## src/rtl/fwd_hazard_pkg.sv

```systemverilog
// Shared types for the forwarding/hazard controller:
// forward-select encoding, hazard FSM states, stage destination shadows.
package fwd_hazard_pkg;

  // Shadow rd field is sized for the widest supported register address.
  localparam int unsigned SH_AW = 8;

  typedef enum logic [1:0] {
    FWD_RF  = 2'b00,
    FWD_WB  = 2'b01,
    FWD_ALU = 2'b10
  } fwd_sel_e;

  typedef enum logic [1:0] {
    RUN      = 2'b00,
    LU_STALL = 2'b01,
    MEM_WAIT = 2'b10
  } hz_state_e;

  typedef struct packed {
    logic [SH_AW-1:0] rd;
    logic             we;
    logic             ld;
  } stage_shadow_t;

endpackage

```

## src/rtl/fwd_operand_mux.sv

```systemverilog
// Single-channel 3:1 operand mux: regfile / write-back / ALU(M).
// Ports: sel_i, rf_i, wb_i, alu_i -> data_o. Select 2'b11 decodes as ALU.
module fwd_operand_mux
  import fwd_hazard_pkg::*;
#(
  parameter int unsigned XLEN = 32
) (
  input  logic [1:0]      sel_i,
  input  logic [XLEN-1:0] rf_i,
  input  logic [XLEN-1:0] wb_i,
  input  logic [XLEN-1:0] alu_i,
  output logic [XLEN-1:0] data_o
);

  always_comb begin
    data_o = alu_i;
    unique case (sel_i)
      FWD_RF:  data_o = rf_i;
      FWD_WB:  data_o = wb_i;
      default: data_o = alu_i;
    endcase
  end

endmodule

```

## src/rtl/fwd_hazard_unit.sv

```systemverilog
// Forwarding + hazard controller: E/M/W dest shadows, registered
// per-channel forward selects, load-use stall, mem-wait freeze, flush.
// Ports: Decode info (id_*), flush, mem handshake, E/M/W data in;
// operand_E_o, fwd_sel_E_o, stall_F_o, stall_D_o, bubble_E_o, freeze_o.
// Option FWD_HAZARD_PERF_EN: adds lu_stall_cnt_o / mem_wait_cnt_o.
module fwd_hazard_unit
  import fwd_hazard_pkg::*;
#(
  parameter int unsigned XLEN    = 32,
  parameter int unsigned NUM_SRC = 2,
  parameter int unsigned REG_AW  = 5
) (
  input  logic                      clk_i,
  input  logic                      rst_ni,
  input  logic                      id_valid_i,
  input  logic [NUM_SRC*REG_AW-1:0] id_rs_addr_i,
  input  logic [REG_AW-1:0]         id_rd_addr_i,
  input  logic                      id_rd_we_i,
  input  logic                      id_is_load_i,
  input  logic                      ex_flush_i,
  input  logic                      mem_ready_i,
  input  logic                      mem_op_M_i,
  input  logic [NUM_SRC*XLEN-1:0]   rs_data_E_i,
  input  logic [XLEN-1:0]           alu_data_M_i,
  input  logic [XLEN-1:0]           wb_data_W_i,
  output logic [NUM_SRC*XLEN-1:0]   operand_E_o,
  output logic [NUM_SRC*2-1:0]      fwd_sel_E_o,
`ifdef FWD_HAZARD_PERF_EN
  output logic [31:0]               lu_stall_cnt_o,
  output logic [31:0]               mem_wait_cnt_o,
`endif
  output logic                      stall_F_o,
  output logic                      stall_D_o,
  output logic                      bubble_E_o,
  output logic                      freeze_o
);

  stage_shadow_t e_q, e_d;
  stage_shadow_t m_q, m_d;
  stage_shadow_t w_q, w_d;

  logic [NUM_SRC*2-1:0] sel_q, sel_d, sel_dec;
  hz_state_e            state_q, state_d;

  logic [NUM_SRC-1:0] e_hit, e_ld_hit, m_hit;
  logic frozen, lu_hz, lu_stall, bubble;

  for (genvar k = 0; k < NUM_SRC; k++) begin : g_ch
    logic [SH_AW-1:0] rs;
    logic             nz;

    assign rs = SH_AW'(id_rs_addr_i[k*REG_AW +: REG_AW]);
    assign nz = id_valid_i & (|rs);

    assign e_hit[k]    = nz & e_q.we & ~e_q.ld & (e_q.rd == rs);
    assign e_ld_hit[k] = nz & e_q.ld & (e_q.rd == rs);
    assign m_hit[k]    = nz & m_q.we & (m_q.rd == rs);

    // Youngest producer wins: E before M.
    assign sel_dec[2*k +: 2] = e_hit[k] ? FWD_ALU
                             : m_hit[k] ? FWD_WB
                             : FWD_RF;

    fwd_operand_mux #(
      .XLEN (XLEN)
    ) u_mux (
      .sel_i  (sel_q[2*k +: 2]),
      .rf_i   (rs_data_E_i[k*XLEN +: XLEN]),
      .wb_i   (wb_data_W_i),
      .alu_i  (alu_data_M_i),
      .data_o (operand_E_o[k*XLEN +: XLEN])
    );
  end

  assign frozen   = mem_op_M_i & ~mem_ready_i;
  assign lu_hz    = id_valid_i & (|e_ld_hit);
  assign lu_stall = ~frozen & lu_hz & ~ex_flush_i;
  assign bubble   = lu_stall | (~frozen & ex_flush_i);

  always_ff @(posedge clk_i or negedge rst_ni) begin
    if (!rst_ni) begin
      state_q <= RUN;
    end else begin
      state_q <= state_d;
    end
  end

  always_comb begin
    state_d = RUN;
    unique case (1'b1)
      frozen:   state_d = MEM_WAIT;
      lu_stall: state_d = LU_STALL;
      default:  state_d = RUN;
    endcase
  end

  // Gated by rst_ni so outputs drop at once on an async reset,
  // even while the memory still reports a pending access.
  always_comb begin
    stall_F_o  = 1'b0;
    stall_D_o  = 1'b0;
    bubble_E_o = 1'b0;
    freeze_o   = 1'b0;
    if (rst_ni) begin
      stall_F_o  = lu_stall;
      stall_D_o  = lu_stall;
      bubble_E_o = bubble;
      freeze_o   = frozen;
    end
  end

  always_comb begin
    e_d   = e_q;
    m_d   = m_q;
    w_d   = w_q;
    sel_d = sel_q;
    if (!frozen) begin
      w_d    = m_q;
      w_d.ld = 1'b0;
      m_d    = e_q;
      e_d.rd = SH_AW'(id_rd_addr_i);
      e_d.we = id_valid_i & id_rd_we_i;
      e_d.ld = id_valid_i & id_is_load_i;
      sel_d  = sel_dec;
      if (bubble) begin
        e_d   = '0;
        sel_d = '0;
      end
    end
  end

  always_ff @(posedge clk_i or negedge rst_ni) begin
    if (!rst_ni) begin
      e_q   <= '0;
      m_q   <= '0;
      w_q   <= '0;
      sel_q <= '0;
    end else begin
      e_q   <= e_d;
      m_q   <= m_d;
      w_q   <= w_d;
      sel_q <= sel_d;
    end
  end

  assign fwd_sel_E_o = sel_q;

`ifdef FWD_HAZARD_PERF_EN
  logic [31:0] lu_cnt_q, lu_cnt_d;
  logic [31:0] mw_cnt_q, mw_cnt_d;

  always_comb begin
    lu_cnt_d = lu_cnt_q;
    mw_cnt_d = mw_cnt_q;
    if ((state_q == LU_STALL) && (lu_cnt_q != '1)) begin
      lu_cnt_d = lu_cnt_q + 32'd1;
    end
    if ((state_q == MEM_WAIT) && (mw_cnt_q != '1)) begin
      mw_cnt_d = mw_cnt_q + 32'd1;
    end
  end

  always_ff @(posedge clk_i or negedge rst_ni) begin
    if (!rst_ni) begin
      lu_cnt_q <= '0;
      mw_cnt_q <= '0;
    end else begin
      lu_cnt_q <= lu_cnt_d;
      mw_cnt_q <= mw_cnt_d;
    end
  end

  assign lu_stall_cnt_o = lu_cnt_q;
  assign mem_wait_cnt_o = mw_cnt_q;
`endif

endmodule

```

## config.mk

```make
export PLATFORM = asap7
export DESIGN_NAME = fwd_hazard_unit
export DESIGN_NICKNAME = d
export VERILOG_FILES = /design/src/rtl/fwd_hazard_pkg.sv /design/src/rtl/fwd_operand_mux.sv /design/src/rtl/fwd_hazard_unit.sv
export SDC_FILE = /design/constraint.sdc
export NUM_CORES = 1
export LEC_CHECK = 0
export BUFFER_PORTS_ARGS = -buffer_cell BUFx2_ASAP7_75t_R
export CAP_MARGIN = 20
export CORE_MARGIN = 1
export CORE_UTILIZATION = 45
export CORNER = TC
export DETAILED_ROUTE_END_ITERATION = 8
export PLACE_DENSITY = 0.84
export SLEW_MARGIN = 10
export SYNTH_ARGS = -nofsm -noshare
export SYNTH_HDL_FRONTEND = slang
export SYNTH_SLANG_ARGS = --single-unit
```

## constraint.sdc

```tcl
# times in ps, capacitances in fF
create_clock -name clk_i -period 320 [get_ports clk_i]
set_clock_uncertainty 15 [all_clocks]
set_input_delay 32 -clock clk_i [delete_from_list [all_inputs] [get_ports clk_i]]
set_output_delay 32 -clock clk_i [all_outputs]
set_load 1 [all_outputs]
```

; ---- Word level (Yosys, flattened, before mapping)
; Index checks and enable logic that the tools add are counted.
[totals]
reg_bits = 23
latch_bits = 0
ram_bits = 0
mem_bits_ro = 0
in_bits = 151
out_inout_bits = 72
word_cells = 56
n_memories = 0
[op_classes]
addsub = 0
multipliers = 0
div_mod_pow = 0
order_cmp = 0
n_eq_ne = 6
shift = 0
mux = 11
n_bitwise = 28
reduce_logical = 5
[op_table]
columns = cell, count
row1 = $pmux 32 s2, 2
row2 = $eq 8x5->1, 4
row3 = $and 1x1->1, 23
row4 = $reduce_or 5->1, 2
row5 = $mux 7, 1
row6 = $mux 1, 5
row7 = $eq 2x1->1 const B, 2
row8 = $logic_not 2->1, 2
row9 = $mux 2, 2
row10 = $mux 4, 1
row11 = $not 1->1, 4
row12 = $reduce_or 2->1, 1
row13 = $or 1x1->1, 1

; ---- Depth between registers and ports, before layout
; Gate-level depths: netlist (run 1).
[logic_depth]
depth_word = 10
ltp_mapped = 7
mapped_depth_nobuf = 5

; ---- Cells and area by module
; Synthesis (run 1) repeated with hierarchy kept, for this count alone.
[unflattened]
hier_cells = 392
hier_area_um2 = 41.538
[by_module_without_submodules]
columns = mod, n_inst, cells_per_inst, area_per_inst_um2, seq_area_each_um2
row1 = fwd_operand_mux, 2, 142, 12.787, 0.000
row2 = fwd_hazard_unit, 1, 108, 15.965, 6.444

; ---- Least setup slack after synthesis (run 1)
; No wires, ideal clock.
[synth_timing]
path_type = register -> output
from = reg e_q[5] in the netlist's numbering
to = out stall_F_o
t_arrival_ps = 229.6
required_time_ps = 273.0
slack_ps = 43.4
path_stages_with_launch = 8
path_buffers = 2
path_cell_list = DFFASRHQNx1 XOR2x2 AND3x1 AND2x4 OAI21x1 BUFx6f NOR2x1 BUFx2
[synth_between]
elab_chain_cells = 7
elab_cells_between_ends = 9
classes_between = 2 x eq/ne / 1 x mux / 5 x bitwise / 1 x reduce/logical
[synth_lines]
columns = item, line
row1 = from (decl), fwd_hazard_unit.sv:38  ; stage_shadow_t e_q, e_d;
row2 = from (signal assigned), fwd_hazard_unit.sv:134  ; e_q <= '0;
row3 = from (signal assigned), fwd_hazard_unit.sv:139  ; e_q <= e_d;
row4 = $eq 8x5->1, fwd_hazard_unit.sv:56  ; assign e_ld_hit[k] = nz & e_q.ld & (e_q.rd == rs);
row5 = $and 1x1->1, fwd_hazard_unit.sv:56
row6 = $reduce_or 2->1 (*), fwd_hazard_unit.sv:76  ; assign lu_hz = id_valid_i & (|e_ld_hit);
row7 = $and 1x1->1 (*), fwd_hazard_unit.sv:76
row8 = $and 1x1->1 (*) (2 in a row), fwd_hazard_unit.sv:77  ; assign lu_stall = ~frozen & lu_hz & ~ex_flush_i;
row9 = $mux 1 (*), --
row10 = to (decl), fwd_hazard_unit.sv:32  ; output logic stall_F_o,
; Every way passes the cells marked *; elsewhere a longest branch is shown, timed or not.

; ---- Final worst setup path (run 1)
[layout_timing]
from = reg e_q[6] in the netlist's numbering
to = out bubble_E_o
[layout_between]
elab_chain_cells = 8
elab_cells_between_ends = 10
classes_between = 2 x eq/ne / 1 x mux / 6 x bitwise / 1 x reduce/logical
[layout_lines]
columns = item, line
row1 = $eq 8x5->1, fwd_hazard_unit.sv:56
row2 = $and 1x1->1, fwd_hazard_unit.sv:56
row3 = $reduce_or 2->1 (*), fwd_hazard_unit.sv:76
row4 = $and 1x1->1 (*), fwd_hazard_unit.sv:76
row5 = $and 1x1->1 (*) (2 in a row), fwd_hazard_unit.sv:77
row6 = $or 1x1->1 (*), fwd_hazard_unit.sv:78  ; assign bubble = lu_stall | (~frozen & ex_flush_i);
row7 = $mux 1 (*), fwd_hazard_unit.sv:104  ; if (rst_ni) begin
row8 = to (decl), fwd_hazard_unit.sv:34  ; output logic bubble_E_o,
; Marked as above.

==> metrics.cfg, run 1 <==
[route]
postRouteAntennaNets = 0
dr.pass1.iters = 4
wl_per_cell_um = 2.10
wl_mm = 1.53
vias = 4842
top_layer = M5
wl_m4_um = 287
drtIter0Drc = 83
via_per_inst = 6.63
m2_length_um = 443
drc = 0
wl_m3_um = 694

[cts]
cts_tree = done
cts_buffers = 3
cts.sinks = 17
cts_root_buf = BUFx2
cts.path.max_buffers = 2
path_clk_slew_ps = 32
clk_latency_ps = 47
h-tree-depth = 1

[power]
leakage_nw = 50.7
finalPower_mw = 0.229
ir_worst_vdd_uv = 1260
p_per_area_mw_per_mm2 = 3690

[timing]
maxSlewHeadroom = 0.720
tightest_slew_ps = 89.7
rsz0062_at_grt = true
setup_viol = 3
min_period_over_period = 1.02
hold_viol = 0
holdWs_ps = 5.34
drv_slew = 0
fmax_mhz = 3070
fin_ws_ps = -5.78
layout_min_cycle_time_ps = 326

[placement]
place_congestion = 0.560
hpwl_mm = 1.16
placed_cell_area_sq_um = 59.3
numPortBuffers = 222

[finish]
antenna_cells = 0
multi_input_area_sq_um = 28.4
area_growth_syn_to_layout_pct = 48.1
fill_cells = 494
regArea_sq_um = 6.44
drive_gt1_frac = 0.636
postLayoutCellArea_sq_um = 62.1
nets = 812

[global_route]
grt_pass1_wl_mm = 2.14
grtUsageTotal = 0.121
grt_pass1_vias = 4424
grt_max_degree = 65
overflow = 0

[min_path]
hold_path_class = in -> reg

[setup_path]
critPathMaxStageDelay_ps = 77
path_cells = XOR2x2 > AND3x4 > AND2x4 > OAI21x1 > AOI211x1 > BUFx3
r2r_slack_ps = 9
start_kind = flip-flop
cp-end-kind = output port
setup.worst_path.class = reg -> out
cpMaxStageDelayCell = DFFASRHQNx1
worstPathArrival_ps = 279
worst-path-max-fanout = 3
critical_path_required_ps = 273

[synthesis]
ys.flop_type = DFFASRHQNx1
synthTopCellsByCount = INVx1 (112), NAND2x1 (70), OA21x2 (70)
ys_seq_area_frac = 0.154
yosysMostFrequentCell = INVx1
synth_area_per_cell_sq_um = 0.0990
syn-instance-count = 424
synth_area_leaders = OA211x2 (18%), OA21x2 (17%), DFFASRHQNx1 (15%)
synth_top_area_cell = OA211x2
async_flop_share = 1.00
netlist_area_sq_um = 42.0
synth_cell_types = 30
ys.warnings.count = 1
yosysTopAreaCellShare = 0.178
synth-seq-cells = 17

[die]
initial_core_util = 0.462
core_area_sq_um = 90.8
die_h_um = 11.7
rows = 35
dieArea_sq_um = 136
die_w_um = 11.7
io_pins = 223

[status]
status = finished with violations
violations = negative setup slack

[flow_run]
timing.max_cap.violations = 0

==> worst paths after layout <==
check	endpoint	cells past startpoint	from
min in group asynchronous	e_q[4]	3	rst_ni
hold reg to reg	e_q[1]	2	e_q[1]
setup / recovery	bubble_E_o	6	e_q[6]
hold / removal	m_q[1]	3	mem_op_M_i
setup reg to reg	e_q[3]	8	e_q[6]
max in group asynchronous	m_q[3]	3	rst_ni
==> power breakdown <==
part | internal, mW | total (mW) | switching, mW
Combinational | 0.0896 | 0.144 | 0.0541
Sequential | 0.0471 | 0.0520 | 0.00491
Clock | 0.0128 | 0.0336 | 0.0209
Total | 0.149 | 0.229 | 0.0798
==> sequential cells by signal, indices dropped and copies added (netlist names) <==
name         count
e_q              7
m_q              6
fwd_sel_E_o      4
==> cells by family after synthesis <==
group                  Yosys count  synth area share
other                            1           0.00104
AND/OR/NAND/NOR                 93             0.200
buffers and inverters          144             0.175
flip-flops                      17             0.154
XOR/XNOR                        20            0.0771
AO/OA/AOI/OAI                  149             0.393
==> repair_timing <==
item	4_1_cts	5_1_grt
pin swaps	8	5
setup buffers	3	2
hold buffers	9	0
gates cloned	0	5
resized for setup	6	21
endpoints found under the hold margin	24	0
setup endpoints to repair	33	59
==> cell usage in the layout, fill, tap and decap left out, types with 2 or more instances in the layout <==
cell / synthesis / routed
AND2x2: 4 / 4
AND3x1: 7 / 6
AND3x4: 0 / 2
AND4x1: 2 / 2
AO21x1: 2 / 2
AO32x1: 2 / 2
AO32x2: 7 / 7
BUFx10: 0 / 2
BUFx12f: 0 / 2
BUFx2: 29 / 232
BUFx3: 2 / 9
BUFx4f: 0 / 2
BUFx6f: 1 / 3
DFFASRHQNx1: 17 / 17
INVx1: 112 / 112
NAND2x1: 70 / 70
OA211x2: 64 / 64
OA21x2: 70 / 70
OR3x1: 2 / 2
OR5x1: 2 / 2
TIEHIx1: 1 / 17
XNOR2x2: 5 / 5
XOR2x1: 2 / 2
XOR2x2: 13 / 13
==> critical path: cells and delay by family (launching register included) <==
kind	cells	cell delay (ps)
AOI/OAI and AO/OA	2	44
xor gates and xnor gates	1	35
buffers and inverters	1	24
DFF	1	77
and+or+nand+nor	2	49
==> final cells by class <==
| type | count | area share |
|---|---|---|
| well taps | 70 | 0.0329 |
| multi-input cells | 262 | 0.456 |
| inverters | 112 | 0.0789 |
| clock buffers | 4 | 0.00469 |
| tie cells | 17 | 0.0120 |
| flip-flops and latches | 17 | 0.104 |
| repair buffers | 248 | 0.311 |
==> through the flow <==
step	utilization	setup slack, ps	cells	TNS, ps
3_3_place_gp	0.653	45.9	707	0
6_report	0.684	-5.78	730	-10.3
3_5_place_dp	0.653	42.2	707	0
5_1_grt	0.684	-11.9	730	-30.6
4_1_cts	0.669	0.397	723	0
2_1_floorplan	-	43.4	440	0
==> routing by layer <==
| layer | GRT usage | vias to the layer above |
|---|---|---|
| M5 | 0.0429 | 0 |
| M2 | 0.248 | 2440 |
| M4 | 0.0503 | 114 |
| M6 | 0 | 0 |
| M3 | 0.247 | 451 |
| M1 | - | 1837 |
| M7 | 0 | - |
Power figures use the tool's default switching activity.
==> run 2, diff against run 1 <==
--- a/config.mk
+++ b/config.mk
@@ -5,10 +5,11 @@
 export SDC_FILE = /design/constraint.sdc
 export NUM_CORES = 1
 export LEC_CHECK = 0
+export ABC_AREA = 1
 export BUFFER_PORTS_ARGS = -buffer_cell BUFx2_ASAP7_75t_R
 export CAP_MARGIN = 20
 export CORE_MARGIN = 1
-export CORE_UTILIZATION = 45
+export CORE_UTILIZATION = 43
 export CORNER = TC
 export DETAILED_ROUTE_END_ITERATION = 8
 export PLACE_DENSITY = 0.84
==> run 2 against run 1 <==
Effect of this change:
- the flow still finishes with violations (negative setup slack)
- count of clock-buffer cells in the layout unchanged
- highest routed layer unchanged
- register-to-register slack better by 30 ps
- combinational power down 10%
- hold slack worse by 0.85 ps
- flip-flop and latch count unchanged
- global-route usage up 0.57 points
- die area down 8.1%
- maximum frequency down 0.50%
- cell area down 12%
- area after synthesis down 14%
==> metrics.cfg, run 2 <==
[status]
status = finished with violations  ; unchanged
violations = negative setup slack  ; unchanged

[cts]
cts.sinks = 17  ; unchanged
cts_tree = done  ; unchanged
path_clk_slew_ps = 32  ; about the same
cts.path.max_buffers = 2  ; unchanged
h-tree-depth = 1  ; unchanged
cts_root_buf = BUFx2  ; unchanged
clk_latency_ps = 46  ; was 47 ps
cts_buffers = 3  ; unchanged

[power]
comb_power_share = 0.597  ; was 0.627
sequentialPowerShare = 0.247  ; was 0.227
leakage_nw = 40.2  ; was 50.7 nW
p_per_area_mw_per_mm2 = 3940  ; was 3690 mW/mm^2
finalPower_mw = 0.215  ; was 0.229 mW
switching_power_mw = 0.0769  ; was 0.0798 mW
ir_worst_vdd_uv = 1160  ; was 1260 uV
internal_power_mw = 0.138  ; was 0.149 mW
clkPwrFrac = 0.156  ; was 0.147
switching_share = 0.357  ; was 0.348

[die]
initial_core_util = 0.445  ; was 0.462
io_pins = 223  ; unchanged
rows = 33  ; was 35
dieArea_sq_um = 125  ; was 136 sq um
core_area_sq_um = 81.3  ; was 90.8 sq um
die_h_um = 11.2  ; was 11.7 um
die_w_um = 11.2  ; was 11.7 um

[synthesis]
synth_area_per_cell_sq_um = 0.124  ; was 0.0990 sq um
synth_cell_types = 25  ; was 30
yosysMostFrequentCell = AND3x1  ; was INVx1
synth-seq-cells = 17  ; unchanged
ys.warnings.count = 1  ; unchanged
ys_seq_area_frac = 0.178  ; was 0.154
netlist_area_sq_um = 36.2  ; was 42.0 sq um
synthTopCellsByCount = AND3x1 (68), AO221x1 (64), BUFx2 (28)  ; was INVx1 (112), NAND2x1 (70), OA21x2 (70)
syn-instance-count = 292  ; was 424
async_flop_share = 1.00  ; unchanged
yosysTopAreaCellShare = 0.258  ; was 0.178
ys.flop_type = DFFASRHQNx1  ; unchanged
synth_top_area_cell = AO221x1  ; was OA211x2
synth_area_leaders = AO221x1 (26%), DFFASRHQNx1 (18%), AND3x1 (16%)  ; was OA211x2 (18%), OA21x2 (17%), DFFASRHQNx1 (15%)

[timing]
rsz0062_at_grt = true  ; unchanged
min_period_over_period = 1.02  ; about the same
maxSlewHeadroom = 0.742  ; was 0.720
layout_min_cycle_time_ps = 327  ; was 326 ps
tightest_slew_ps = 82.6  ; was 89.7 ps
fmax_mhz = 3050  ; was 3070 MHz
drv_slew = 0  ; unchanged
hold_viol = 0  ; unchanged
setup_viol = 1  ; was 3
fin_ws_ps = -7.40  ; was -5.78 ps

[setup_path]
worst-path-max-fanout = 4  ; was 3
worstPathArrival_ps = 280  ; was 279 ps
critPathMaxStageDelay_ps = 79  ; was 77 ps
worstSetupStartpoint = e_q[2]  ; was e_q[6]
setup.worst_path.class = reg -> out  ; unchanged
start_kind = flip-flop  ; unchanged
critPathBufInv = 1  ; unchanged
path_cells = XOR2x2 > NAND3x1 > NOR3x1 > NOR2x1 > OAI21x1 > AND2x2 > BUFx3  ; was XOR2x2 > AND3x4 > AND2x4 > OAI21x1 > AOI211x1 > BUFx3
cp-end-kind = output port  ; unchanged
r2r_start = e_q[5]  ; was e_q[6]
cpMaxStageDelayCell = DFFASRHQNx1  ; unchanged
critical_path_required_ps = 273  ; about the same
crit_family = flip-flops  ; unchanged

[route]
wl_mm = 1.40  ; was 1.53 mm
postRouteAntennaNets = 0  ; unchanged
drc = 0  ; unchanged
drtIter0Drc = 256  ; was 83
dr.pass1.iters = 4  ; unchanged
wl_per_cell_um = 2.37  ; was 2.10 um
via_per_inst = 7.43  ; was 6.63
vias = 4399  ; was 4842

[finish]
top_register = e_q  ; unchanged
drive_gt1_frac = 0.525  ; was 0.636
fill_cells = 436  ; was 494
layout_common_cells = BUFx2 (232), AND3x1 (68), AO221x1 (64), OAI21x1 (20), NAND2x1 (18)  ; was BUFx2 (232), INVx1 (112), NAND2x1 (70), OA21x2 (70), OA211x2 (64)
final_common_cell = BUFx2  ; unchanged
antenna_cells = 0  ; unchanged
area_growth_syn_to_layout_pct = 51.1  ; was 48.1%
nets = 678  ; was 812
largest_reg_flops = 7  ; unchanged

[global_route]
grt_pass1_wl_mm = 2.06  ; was 2.14 mm
overflow = 0  ; unchanged
grtUsageTotal = 0.127  ; was 0.121
grt_pass1_vias = 3991  ; was 4424
grt_max_degree = 35  ; was 65

[placement]
place_congestion = 0.578  ; was 0.560
hpwl_mm = 1.08  ; was 1.16 mm
preCtsSetupSlack_ps = 42.5  ; was 42.2 ps
numPortBuffers = 222  ; unchanged

[min_path]
hold_start = mem_ready_i  ; was mem_op_M_i
hold_path_class = in -> reg  ; unchanged

[flow_run]
timing.max_cap.violations = 0  ; unchanged

run 2: final timing paths:
path | endpoint | cells past startpoint | slack [ps]
worst max-delay path | bubble_E_o | 7 | -7
min in group asynchronous | fwd_sel_E_o[0] | 3 | 13
worst min register to register | m_q[1] | 1 | 43
max in group asynchronous | e_q[1] | 3 | 254
worst min-delay path | e_q[1] | 3 | 4
worst max register to register | e_q[6] | 7 | 39
run 2: cell type report:
cell class / instances / area [sq um] / area share
multi-input cells: 227 / 26.3 / 0.481
well taps: 66 / 1.92 / 0.0352
tie cells: 17 / 0.744 / 0.0136
repair buffers: 245 / 18.1 / 0.331
flip-flops and latches: 17 / 6.44 / 0.118
inverters: 16 / 0.846 / 0.0155
clock buffers: 4 / 0.292 / 0.00533
run 2: logic make-up after synthesis:
| kind of cell | Yosys count | share of synthesized area |
|---|---|---|
| buf+inv | 47 | 0.0935 |
| other cells | 1 | 0.00121 |
| compound gates | 92 | 0.342 |
| simple gates | 115 | 0.296 |
| xor+xnor | 20 | 0.0886 |
| flops | 17 | 0.178 |
run 2: worst min-delay path, cell delays in order:
cell and delay [ps]:
BUFx2 24, OR3x1 21, OAI21x1 7
run 2: repair_timing:
| action | 4_1_cts | 5_1_grt |
|---|---|---|
| gates resized for setup | 1 | 2 |
| setup buffers | 2 | 1 |
| endpoints found under the setup margin | 1 | 3 |
| pin swaps | 0 | 2 |
| endpoints found under the hold margin | 24 | 0 |
| hold buffers | 9 | 0 |
run 2: metrics by stage:
step	utilization	cell area [sq um]	setup TNS (ps)	std cells	hold slack (ps)
global route	0.672	54.7	-22.3	592	4.83
floorplan	-	36.9	0	308	-4.16
detailed placement	0.657	53.4	0	576	31.8
finish	0.672	54.7	-7.40	592	4.49
CTS	0.671	54.6	-6.20	591	5.94
global placement	0.657	53.4	0	576	31.2
run 2: per-layer routing:
layer	routed length (um)	track usage
M7	0	0
M6	0	0
M5	95	0.0455
M4	273	0.0442
M3	626	0.245
M2	407	0.283
run 2: power by group through the flow:
stage / clock network [mW] / logic, mW / registers [mW]
floorplan: 0 / 0.0689 / 0.0540
global placement: 0 / 0.123 / 0.0545
detailed placement: 0 / 0.125 / 0.0547
CTS: 0.0328 / 0.128 / 0.0532
global route: 0.0347 / 0.134 / 0.0536
finish: 0.0336 / 0.129 / 0.0532
==> run 3, diff against run 2 <==
--- a/config.mk
+++ b/config.mk
@@ -12,7 +12,7 @@
 export CORE_UTILIZATION = 43
 export CORNER = TC
 export DETAILED_ROUTE_END_ITERATION = 8
-export PLACE_DENSITY = 0.84
+export PLACE_DENSITY = 0.8
 export SLEW_MARGIN = 10
 export SYNTH_ARGS = -nofsm -noshare
 export SYNTH_HDL_FRONTEND = slang
==> run 3 against run 2 <==
Effect of this change:
- the run ends with negative hold slack unresolved
- register-to-register slack better by 11 ps
- hold slack lost 4.6 ps
- count of clock-buffer cells in the layout did not move
- first-iteration DRC count fell by 16%
- non-clock buffer count increased by 3
- global-route usage rose by 0.15 points
- flip-flop and latch count did not move
- final cell count increased by 0.51%
- worst setup slack improved by 8.8 ps
==> metrics.cfg, run 3 (synthesized netlist as in run 2, its figures left out) <==
[status]
status = finished with violations  ; unchanged
violations = negative hold slack  ; was negative setup slack

[setup_path]
setup.worst_path.class = reg -> out  ; unchanged
critical_path_required_ps = 273  ; about the same
critPathMaxStageDelay_ps = 79  ; about the same
crit_family = flip-flops  ; unchanged
r2r_start = e_q[3]  ; was e_q[5]
r2r-end = fwd_sel_E_o[2]  ; was e_q[6]
worstPathArrival_ps = 272  ; was 280 ps
cpMaxStageDelayCell = DFFASRHQNx1  ; unchanged
cp-end-kind = output port  ; unchanged
r2r_slack_ps = 50  ; was 39 ps
start_kind = flip-flop  ; unchanged
worst-path-max-fanout = 4  ; unchanged
critPathBufInv = 1  ; unchanged
reg2reg_depth = 8  ; was 7
path_cells = XOR2x2 > NAND3x1 > NOR3x1 > NOR2x1 > OAI21x1 > AND2x2 > BUFx3  ; unchanged

[timing]
setup_viol = 0  ; was 1
min_period_over_period = 0.996  ; was 1.02
holdWs_ps = -0.112  ; was 4.49 ps
layout_min_cycle_time_ps = 319  ; was 327 ps
fmax_mhz = 3140  ; was 3050 MHz
tightest_slew_ps = 79.8  ; was 82.6 ps
maxSlewHeadroom = 0.751  ; was 0.742
drv_slew = 0  ; unchanged
rsz0062_at_grt = true  ; unchanged
hold_viol = 1  ; was 0
fin_ws_ps = 1.38  ; was -7.40 ps
setup_tns_ps = 0  ; was -7.40 ps

[flow_run]
timing.max_cap.violations = 0  ; unchanged

[die]
die_w_um = 11.2  ; unchanged
dieArea_sq_um = 125  ; unchanged
die_h_um = 11.2  ; unchanged
rows = 33  ; unchanged
io_pins = 223  ; unchanged
initial_core_util = 0.445  ; unchanged
core_area_sq_um = 81.3  ; unchanged

[finish]
multi_input_area_sq_um = 26.3  ; unchanged
regArea_sq_um = 6.44  ; unchanged
largest_reg_flops = 7  ; unchanged
antenna_cells = 0  ; unchanged
nets = 681  ; was 678
fill_cells = 458  ; was 436
top_register = e_q  ; unchanged
layout_common_cells = BUFx2 (233), AND3x1 (68), AO221x1 (64), OAI21x1 (20)  ; was BUFx2 (232), AND3x1 (68), AO221x1 (64), OAI21x1 (20), NAND2x1 (18)
area_growth_syn_to_layout_pct = 51.9  ; was 51.1%
final_common_cell = BUFx2  ; unchanged
drive_gt1_frac = 0.527  ; was 0.525

[placement]
place_congestion = 0.587  ; was 0.578
hpwl_mm = 1.13  ; was 1.08 mm
numPortBuffers = 222  ; unchanged
preCtsSetupSlack_ps = 42.9  ; was 42.5 ps

[route]
drc = 0  ; unchanged
wl_per_cell_um = 2.35  ; was 2.37 um
postRouteAntennaNets = 0  ; unchanged
vias = 4343  ; was 4399
drtIter0Drc = 216  ; was 256
via_per_inst = 7.30  ; was 7.43
wl_mm = 1.40  ; about the same
dr.pass1.iters = 4  ; unchanged

[cts]
cts_root_buf = BUFx2  ; unchanged
cts.sinks = 17  ; unchanged
h-tree-depth = 1  ; unchanged
path_clk_slew_ps = 31  ; was 32 ps
cts_tree = done  ; unchanged
cts.path.max_buffers = 2  ; unchanged
cts_buffers = 3  ; unchanged
clk_latency_ps = 45  ; was 46 ps

[global_route]
gr-usage-m4 = 0.0503  ; was 0.0442
overflow = 0  ; unchanged
use_m2 = 0.281  ; was 0.283
grt_use_m3 = 0.248  ; was 0.245
grtUsageTotal = 0.128  ; was 0.127
grt_pass1_vias = 3973  ; was 3991
grt.busiest_layer = M2  ; unchanged
grt_max_degree = 35  ; unchanged
grt_pass1_wl_mm = 2.06  ; about the same

[min_path]
min_to = e_q[1]  ; unchanged
hold_path_class = in -> reg  ; unchanged
worstHoldPathCells = 4  ; was 3
hold_start = id_rd_we_i  ; was mem_ready_i

[power]
leakage_nw = 41.0  ; was 40.2 nW
ir_worst_vdd_uv = 1270  ; was 1160 uV
p_per_area_mw_per_mm2 = 3900  ; was 3940 mW/mm^2

[run 3: cell types whose count changed in the layout (fill, tap and decap cells not counted)]
| cell | before | now |
|---|---|---|
| BUFx3 | 17 | 18 |
| BUFx2 | 232 | 233 |
| BUFx6f | 0 | 1 |
[run 3: metal layers]
layer	up-vias	wire, um	share of wire
M1	1592	-	-
M2	2088	409	0.29
M3	525	617	0.44
M4	136	269	0.19
M5	2	103	0.074
M6	0	0	0
M7	-	0	0
[run 3: how the worst max path moves through the flow]
stage                     slack [ps]  depth (start not counted)  startpoint              to
after floorplan                   60                          7      e_q[5]  fwd_sel_E_o[1]
after global placement            48                          7      e_q[3]      bubble_E_o
after detailed placement          43                          7      e_q[5]          e_q[3]
after CTS                      -0.05                          7      e_q[3]      bubble_E_o
after global routing              -7                          7      e_q[2]      bubble_E_o
final                              1                          7      e_q[2]      bubble_E_o
[run 3: per-stage QoR]
| stage | instance area, sq um | total power [mW] | util | instances |
|---|---|---|---|---|
| detailed placement | 53.7 | 0.180 | 0.660 | 578 |
| finish | 55.0 | 0.214 | 0.676 | 595 |
| global placement | 53.7 | 0.179 | 0.660 | 578 |
| floorplan | 36.9 | 0.123 | - | 308 |
| CTS | 54.8 | 0.214 | 0.674 | 593 |
| global route | 55.0 | 0.222 | 0.676 | 595 |
[run 3: area by class of cell]
type / instances / area share
flip-flops and latches: 17 / 0.117
tie cells: 17 / 0.0135
well taps: 66 / 0.0350
clock buffers: 4 / 0.00530
multi-input cells: 227 / 0.479
inverters: 16 / 0.0154
repair buffers: 248 / 0.335
[run 3: worst register-to-register path, stage by stage, from the launching register on]
cell	delay, ps
DFFASRHQNx1	78
XOR2x2	38
NAND3x1	18
NOR3x1	22
BUFx3	24
BUFx3	19
NAND2x1	12
NAND2x1	13
OAI21x1	13
[run 3: timing repair]
| item | in CTS | in global routing |
|---|---|---|
| endpoints found under the hold margin | 15 | 0 |
| endpoints found under the setup margin | 3 | 33 |
| hold buffers | 8 | 0 |
| pin swaps | 0 | 2 |
| setup buffers | 3 | 2 |
| gates resized for setup | 0 | 1 |
| cloned | 0 | 0 |
[run 3: report_power, final]
part | switching [mW] | internal (mW)
logic | 0.0502 | 0.0783
registers | 0.00574 | 0.0477
clock network | 0.0195 | 0.0128
total | 0.0755 | 0.139
